==> src/rtl/tx_ordered_set_ctrl.sv <==
// Transmit ordered-set controller: wraps MAC frames in /S/ ... /T/ /R/ [/R/] and fills
// the gaps with /I1/ or /I2/ idle pairs so that every K28.5 lands in an even slot.
module tx_ordered_set_ctrl (
  input  logic        sync_clk,
  input  logic        mr_main_reset,
  input  logic        tx_en,
  input  logic        tx_er,
  input  logic [7:0]  txd,
  input  logic        rd_pos,
  output logic [7:0]  tx_byte,
  output logic        tx_is_k,
  output logic        tx_even,
  output logic        tx_busy,
  output logic [15:0] pkt_count,
  output logic [7:0]  err_count
);

  localparam logic [7:0] K28_5 = 8'hBC;
  localparam logic [7:0] D5_6  = 8'hC5;
  localparam logic [7:0] D16_2 = 8'h50;
  localparam logic [7:0] OS_S  = 8'hFB;
  localparam logic [7:0] OS_T  = 8'hFD;
  localparam logic [7:0] OS_R  = 8'hF7;
  localparam logic [7:0] OS_V  = 8'hFE;

  typedef enum logic [2:0] {
    IDLE_K,
    IDLE_D,
    SOP,
    DATA,
    EOP_T,
    EOP_R,
    EOP_R2
  } state_e;

  state_e      state_q, state_d;
  logic [7:0]  tx_byte_q, tx_byte_d;
  logic        tx_is_k_q, tx_is_k_d;
  logic        tx_even_q;
  logic [15:0] pkt_q, pkt_d;
  logic [7:0]  err_q, err_d;

  always_ff @(posedge sync_clk or posedge mr_main_reset) begin
    if (mr_main_reset) begin
      state_q   <= IDLE_K;
      tx_byte_q <= K28_5;
      tx_is_k_q <= 1'b1;
      tx_even_q <= 1'b1;
      pkt_q     <= '0;
      err_q     <= '0;
    end else begin
      state_q   <= state_d;
      tx_byte_q <= tx_byte_d;
      tx_is_k_q <= tx_is_k_d;
      tx_even_q <= ~tx_even_q;
      pkt_q     <= pkt_d;
      err_q     <= err_d;
    end
  end

  // The registered byte/k always belong to the state being entered, so the
  // emission is decoded from state_d rather than state_q.
  always_comb begin
    state_d   = state_q;
    tx_byte_d = K28_5;
    tx_is_k_d = 1'b1;
    pkt_d     = pkt_q;
    err_d     = err_q;

    case (state_q)
      IDLE_K:    state_d = IDLE_D;
      IDLE_D:    state_d = tx_en ? SOP : IDLE_K;
      SOP, DATA: state_d = tx_en ? DATA : EOP_T;
      EOP_T:     state_d = EOP_R;
      EOP_R:     state_d = tx_even_q ? EOP_R2 : IDLE_K;
      EOP_R2:    state_d = IDLE_K;
      default:   state_d = IDLE_K;
    endcase

    case (state_d)
      IDLE_K: begin
        tx_byte_d = K28_5;
        tx_is_k_d = 1'b1;
      end
      IDLE_D: begin
        tx_byte_d = rd_pos ? D5_6 : D16_2;
        tx_is_k_d = 1'b0;
      end
      SOP: begin
        tx_byte_d = OS_S;
        tx_is_k_d = 1'b1;
      end
      DATA: begin
        if (tx_er) begin
          tx_byte_d = OS_V;
          tx_is_k_d = 1'b1;
          err_d     = (err_q != '1) ? err_q + 8'd1 : err_q;
        end else begin
          tx_byte_d = txd;
          tx_is_k_d = 1'b0;
        end
      end
      EOP_T: begin
        tx_byte_d = OS_T;
        tx_is_k_d = 1'b1;
        pkt_d     = (pkt_q != '1) ? pkt_q + 16'd1 : pkt_q;
      end
      EOP_R, EOP_R2: begin
        tx_byte_d = OS_R;
        tx_is_k_d = 1'b1;
      end
      default: begin
        tx_byte_d = K28_5;
        tx_is_k_d = 1'b1;
      end
    endcase
  end

  assign tx_byte   = tx_byte_q;
  assign tx_is_k   = tx_is_k_q;
  assign tx_even   = tx_even_q;
  assign tx_busy   = (state_q != IDLE_K) && (state_q != IDLE_D);
  assign pkt_count = pkt_q;
  assign err_count = err_q;

endmodule

==> config.mk <==
export PLATFORM = asap7
export DESIGN_NAME = tx_ordered_set_ctrl
export DESIGN_NICKNAME = d
export VERILOG_FILES = /design/src/rtl/tx_ordered_set_ctrl.sv
export SDC_FILE = /design/constraint.sdc
export NUM_CORES = 1
export LEC_CHECK = 0
export BUFFER_PORTS_ARGS = -buffer_cell BUFx2_ASAP7_75t_R
export CAP_MARGIN = 20
export CORE_UTILIZATION = 40
export CORNER = BC
export DETAILED_ROUTE_END_ITERATION = 8
export PLACE_DENSITY = 0.65
export SLEW_MARGIN = 0
export SYNTH_ARGS = -nofsm -noshare
export SYNTH_HDL_FRONTEND = slang
export SYNTH_SLANG_ARGS = --single-unit
==> constraint.sdc <==
# times in ps, capacitances in fF
create_clock -name sync_clk -period 171 [get_ports sync_clk]
set_input_delay 42.75 -clock sync_clk [delete_from_list [all_inputs] [get_ports sync_clk]]
set_output_delay 42.75 -clock sync_clk [all_outputs]
set_load 2 [all_outputs]
=== Word level (Yosys, flattened, before mapping) ===
Cells that the tools add are included.
W data, S select, Z words.

* Bits in registers: 37
* Output and inout port bits: 35

* Mux-type cells: 9
* Reduce and logical (&&, ||, !) cells: 7
* Add/subtract/negate cells: 2
* Bitwise gates (word level): 1
* Equality and inequality tests: 14

{| class="wikitable"
|+ Operators with widths
! kind !! count
|-
| $pmux W8 S5 || 1
|-
| $add A16 B1 Y16 const B || 1
|-
| $mux W8 || 2
|-
| $ne A16 B16 Y1 const B || 1
|-
| $eq A3 B3 Y1 const B || 5
|-
| $pmux W3 S5 || 1
|-
| $eq A3 B2 Y1 const B || 4
|-
| $add A8 B1 Y8 const B || 1
|-
| $ne A8 B8 Y1 const B || 1
|-
| $eq A3 B1 Y1 const B || 2
|-
| $mux W3 || 2
|-
| $reduce_or A2 Y1 || 2
|-
| $logic_not A3 Y1 || 1
|-
| $ne A3 B1 Y1 const B || 1
|-
| $reduce_and A3 Y1 || 1
|-
| $reduce_bool A3 Y1 || 1
|-
| $mux W2 || 1
|-
| $pmux W1 S2 || 1
|-
| $reduce_and A2 Y1 || 1
|-
| $logic_and A1 B1 Y1 || 1
|-
| $mux W1 || 1
|-
| $not A1 Y1 || 1
|}

=== Longest topological paths before layout ===
* Word-level depth: 6
* Depth in mapped cells: 6
* Mapped depth without buffers: 4

=== Worst setup path before layout ===
No wires, ideal clock.

* Path kind: register to register
* From: register pkt_q[0] (netlist: pkt_count[0])
* To: register pkt_q[13] (netlist: pkt_count[13])
* Clock period less this slack: 196.9 ps
* Setup slack: -25.9 ps
* Cell stages (with the launch flop): 6
* Data arrival time: 181.6 ps
* Setup time: 15.3 ps
* Required time: 155.7 ps
* Cell sequence: DFFASRHQNx1 OR5x1 OR5x1 BUFx6f OR4x2 XNOR2x1

* Word-level cells in the longest chain between the ends: 2
* Elaborated cells on any way between the ends: 3
* Those cells by class: add/sub (1); eq/ne (1); reduce/logical (1)

{| class="wikitable"
|+ RTL lines
! element !! RTL line !! source
|-
| from (decl) || 40 || <nowiki>logic [15:0] pkt_q, pkt_d;</nowiki>
|-
| from (signal assigned) || 56 || <nowiki>pkt_q <= pkt_d;</nowiki>
|-
| parallel branches: the longest is 2 deep, another holds $add A16 B1 Y16 || -- ||
|}

Parallel ways; which one is timed is not known.
A chain may end at the register's enable or synchronous reset.

=== Worst setup path in the final report ===
Ends and elaborated chain as after synthesis.

==> impl_results.md <==
- R2r setup slk: -15 ps
- Leak pwr: 23.0 nW
- Worst setup EP type: register
- Cell Count, Final, Fillers Out: 396
- Fmax: 5.36 GHz
- Final Net Count: about 350
- Worst skew pair latency: roughly 38 ps
- HP Class: in2reg
- Startpoint types: register
- WL/cell: ~1.4 um
- Total CTS buffers: 5
- Worst-path fanout max: 5
- Register area share after synthesis: 0.511
- Ant diodes: 0
- RSZ-0062 raised after global routing: true
- Yosys warnings: 1
- Via/cell ratio: ~5.5
- Endpoint, Worst Hold: tx_byte[5]
- Detailed placer's ending HPWL: slightly above 400 um
- Status: finished with violations
- Port Buffer Count: between 40 and 50
- DRC: 0
- DIE AREA: 106 um^2
- Grt ovf: 0
- Clock root cell: BUFx2
- CTS H-tree depth: 2
- First-pass GRT wire length: 901 um
- Max cap viols: 0
- CP Data Arrival Time: 212 ps
- Final min period: 186 ps
- Worst Skew: 3.44 ps
- Violations in the final reports: setup timing
- Hold_buf cts: 0
- CORE AREA: 66.5 um^2
- Multi-input combinational cell area: 11.6 um^2
- Cells after synthesis: about 190
- Worst Path Required: just under 200 ps
- Overall Power: 1.73 mW
- Synth async-reset ratio: 1.00
- Hold Path Depth: 2
- M3 wire len: 264 um
- Synth-to-layout area growth: 49.2%
- Die W: around 10 um
- Routed wire length: 543 um
- Register area: 14.0 um^2
- Via count of the first global-routing pass: around 2,000
- CTS clk-pin slew, worst paths: 24 ps
- Worst-Margin Slew: between 50 and 60 ps
- WL M2: between 200 and 250 um
- Pwr/cell area: between 40,000 and 50,000 mW/mm^2
- Setup CP Type: reg2reg
- Remaining antenna violation count: 0
- Share of layout cells above drive strength 1: 0.482
- M4 wire length: 42 um
- Hold Crit Start: txd[5]
- Endpoints failing setup: 14
- Largest net degree at the start of global routing: 38
- I/O pin count: 48
- Final worst-path cycle share: 1.09
- GP Congestion: 0.522
- Gr usage total: 0.0645
- Initial Util: 0.413
- CTS max path bufs: 2
- Synth Cell Area: 27.5 um^2
- Drt initial violations: 20
- Die Ht: ~10 um
- Reg2Reg Depth: 5
- TritonCTS clock tree: built
- Fillcell total: ~400
- Post-synthesis register bit count: 37
- Post-Place Cells: ~360
- Primary FF master, synth: DFFASRHQNx1
- Yosys cell types: 27
- Final setup margin: -15.4 ps
- Reg-to-reg endpoint: pkt_count[13]
- Final Hold Fails: 0
- Synthesized area per cell: 0.145 um^2
- Max Slew Vio Count: 0
- Vias: between 2,000 and 2,500
- Critical R2R Launch: pkt_count[0]
- Core Rows: 30
- 1st-pass router iterations: 2
- Slew headroom: 0.826
- Worst VDD drop: 7.85 mV
- CTS Sinks: 37
report_power, final:
group | total, mW | switching [mW] | leakage [nW] | internal, mW
clock network | 0.174 | 0.101 | 0.413 | 0.0732
logic | 1.02 | 0.450 | 18.2 | 0.568
registers | 0.534 | 0.0618 | 4.34 | 0.472
metrics by stage:
stage | instance area, um^2 | TNS [ps] | worst slack (ps) | util | hold WS [ps]
2_1_floorplan | 29.1 | -235 | -25.9 | - | 31.4
5_1_grt | 41.0 | -200 | -19.5 | 0.616 | 14.0
4_1_cts | 38.9 | -137 | -16.0 | 0.584 | 14.8
3_3_place_gp | 37.0 | -138 | -16.7 | 0.556 | 35.0
6_report | 41.0 | -139 | -15.4 | 0.616 | 15.4
3_5_place_dp | 37.0 | -155 | -17.6 | 0.556 | 34.9
state kept, by name, summed over array words and instances, names as in the netlist:
signal,cells
err_count,8
tx_even,1
pkt_count,16
tx_byte,8
tx_is_k,1
state_q,3
critical path, stage by stage, from the launching register on:
cell	delay, ps
DFFASRHQNx1	46
OR5x1	36
OR5x1	33
BUFx6f	17
OR4x2	31
XNOR2x1	9
cells by family (layout without fill, tap and decap cells):
family	after synthesis	in the layout	share of synthesized area
XOR/XNOR	13	13	0.0791
AND/OR/NAND/NOR	67	67	0.234
flip-flops	37	37	0.511
buffers and inverters	47	158	0.0818
other	1	37	0.00159
AO/OA/AOI/OAI	24	24	0.0924
synth_stat cells, types with 2 or more instances:
cell	number	area (um^2)
OAI21x1	2	0.233
OR4x1	12	1.22
OR3x1	10	0.875
AO21x1	9	0.787
OR4x2	3	0.350
INVx1	43	1.88
AND2x2	5	0.437
XNOR2x1	6	1.05
OR5x1	5	0.583
DFFASRHQNx1	37	14.0
OA21x2	6	0.612
NAND2x1	8	0.700
AOI21x1	3	0.350
NOR2x1	10	0.875
XNOR2x2	7	1.12
AND3x1	6	0.525
OR2x2	5	0.437
BUFx2	3	0.219
layout by cell type, fill, tap and decap left out, types with 2 or more instances in the layout:
cell / Yosys / layout
AND2x2: 5 / 4
AND3x1: 6 / 5
AO21x1: 9 / 9
AOI21x1: 3 / 3
BUFx2: 3 / 39
BUFx3: 0 / 70
BUFx6f: 1 / 5
DFFASRHQNx1: 37 / 37
INVx1: 43 / 32
INVx2: 0 / 9
INVx3: 0 / 2
NAND2x1: 8 / 6
NAND2x2: 0 / 2
NOR2x1: 10 / 7
NOR2x2: 0 / 3
OA21x2: 6 / 6
OAI21x1: 2 / 2
OR2x2: 5 / 5
OR3x1: 10 / 9
OR4x1: 12 / 12
OR4x2: 3 / 3
OR5x1: 5 / 5
TIEHIx1: 1 / 37
XNOR2x1: 6 / 6
XNOR2x2: 7 / 7
cell type report:
type                            count  area share
Multi-Input combinational cell    104       0.284
Tap cell                           60      0.0427
Sequential cell                    37       0.342
Clock buffer                        7      0.0149
Tie cell                           37      0.0395
Inverter                           43      0.0505
Timing Repair Buffer              108       0.226
what timing repair did:
item | CTS | global route
resized for setup | 11 | 28
endpoints found under the hold margin | 0 | 0
cloned | 1 | 0
pin swaps | 17 | 7
endpoints found under the setup margin | 25 | 36
setup buffers | 10 | 18
routing by layer:
| metal | GRT usage | up-vias | share of wire |
|---|---|---|---|
| M1 | - | 861 | - |
| M2 | 0.146 | 1157 | 0.38 |
| M3 | 0.120 | 123 | 0.49 |
| M4 | 0.0198 | 36 | 0.077 |
| M5 | 0.0319 | 0 | 0.057 |
| M6 | 0 | 0 | 0 |
| M7 | 0 | - | 0 |
how the worst max path moves through the flow:
stage / start / to / slack (ps) / depth (start not counted)
global route: pkt_count[0] / pkt_count[13] / -20 / 5
floorplan: pkt_count[0] / pkt_count[13] / -26 / 5
finish: pkt_count[0] / pkt_count[13] / -15 / 5
CTS: pkt_count[0] / pkt_count[13] / -16 / 5
detailed placement: pkt_count[4] / pkt_count[13] / -18 / 5
global placement: pkt_count[4] / pkt_count[13] / -17 / 5
Power figures use the tool's default switching activity.
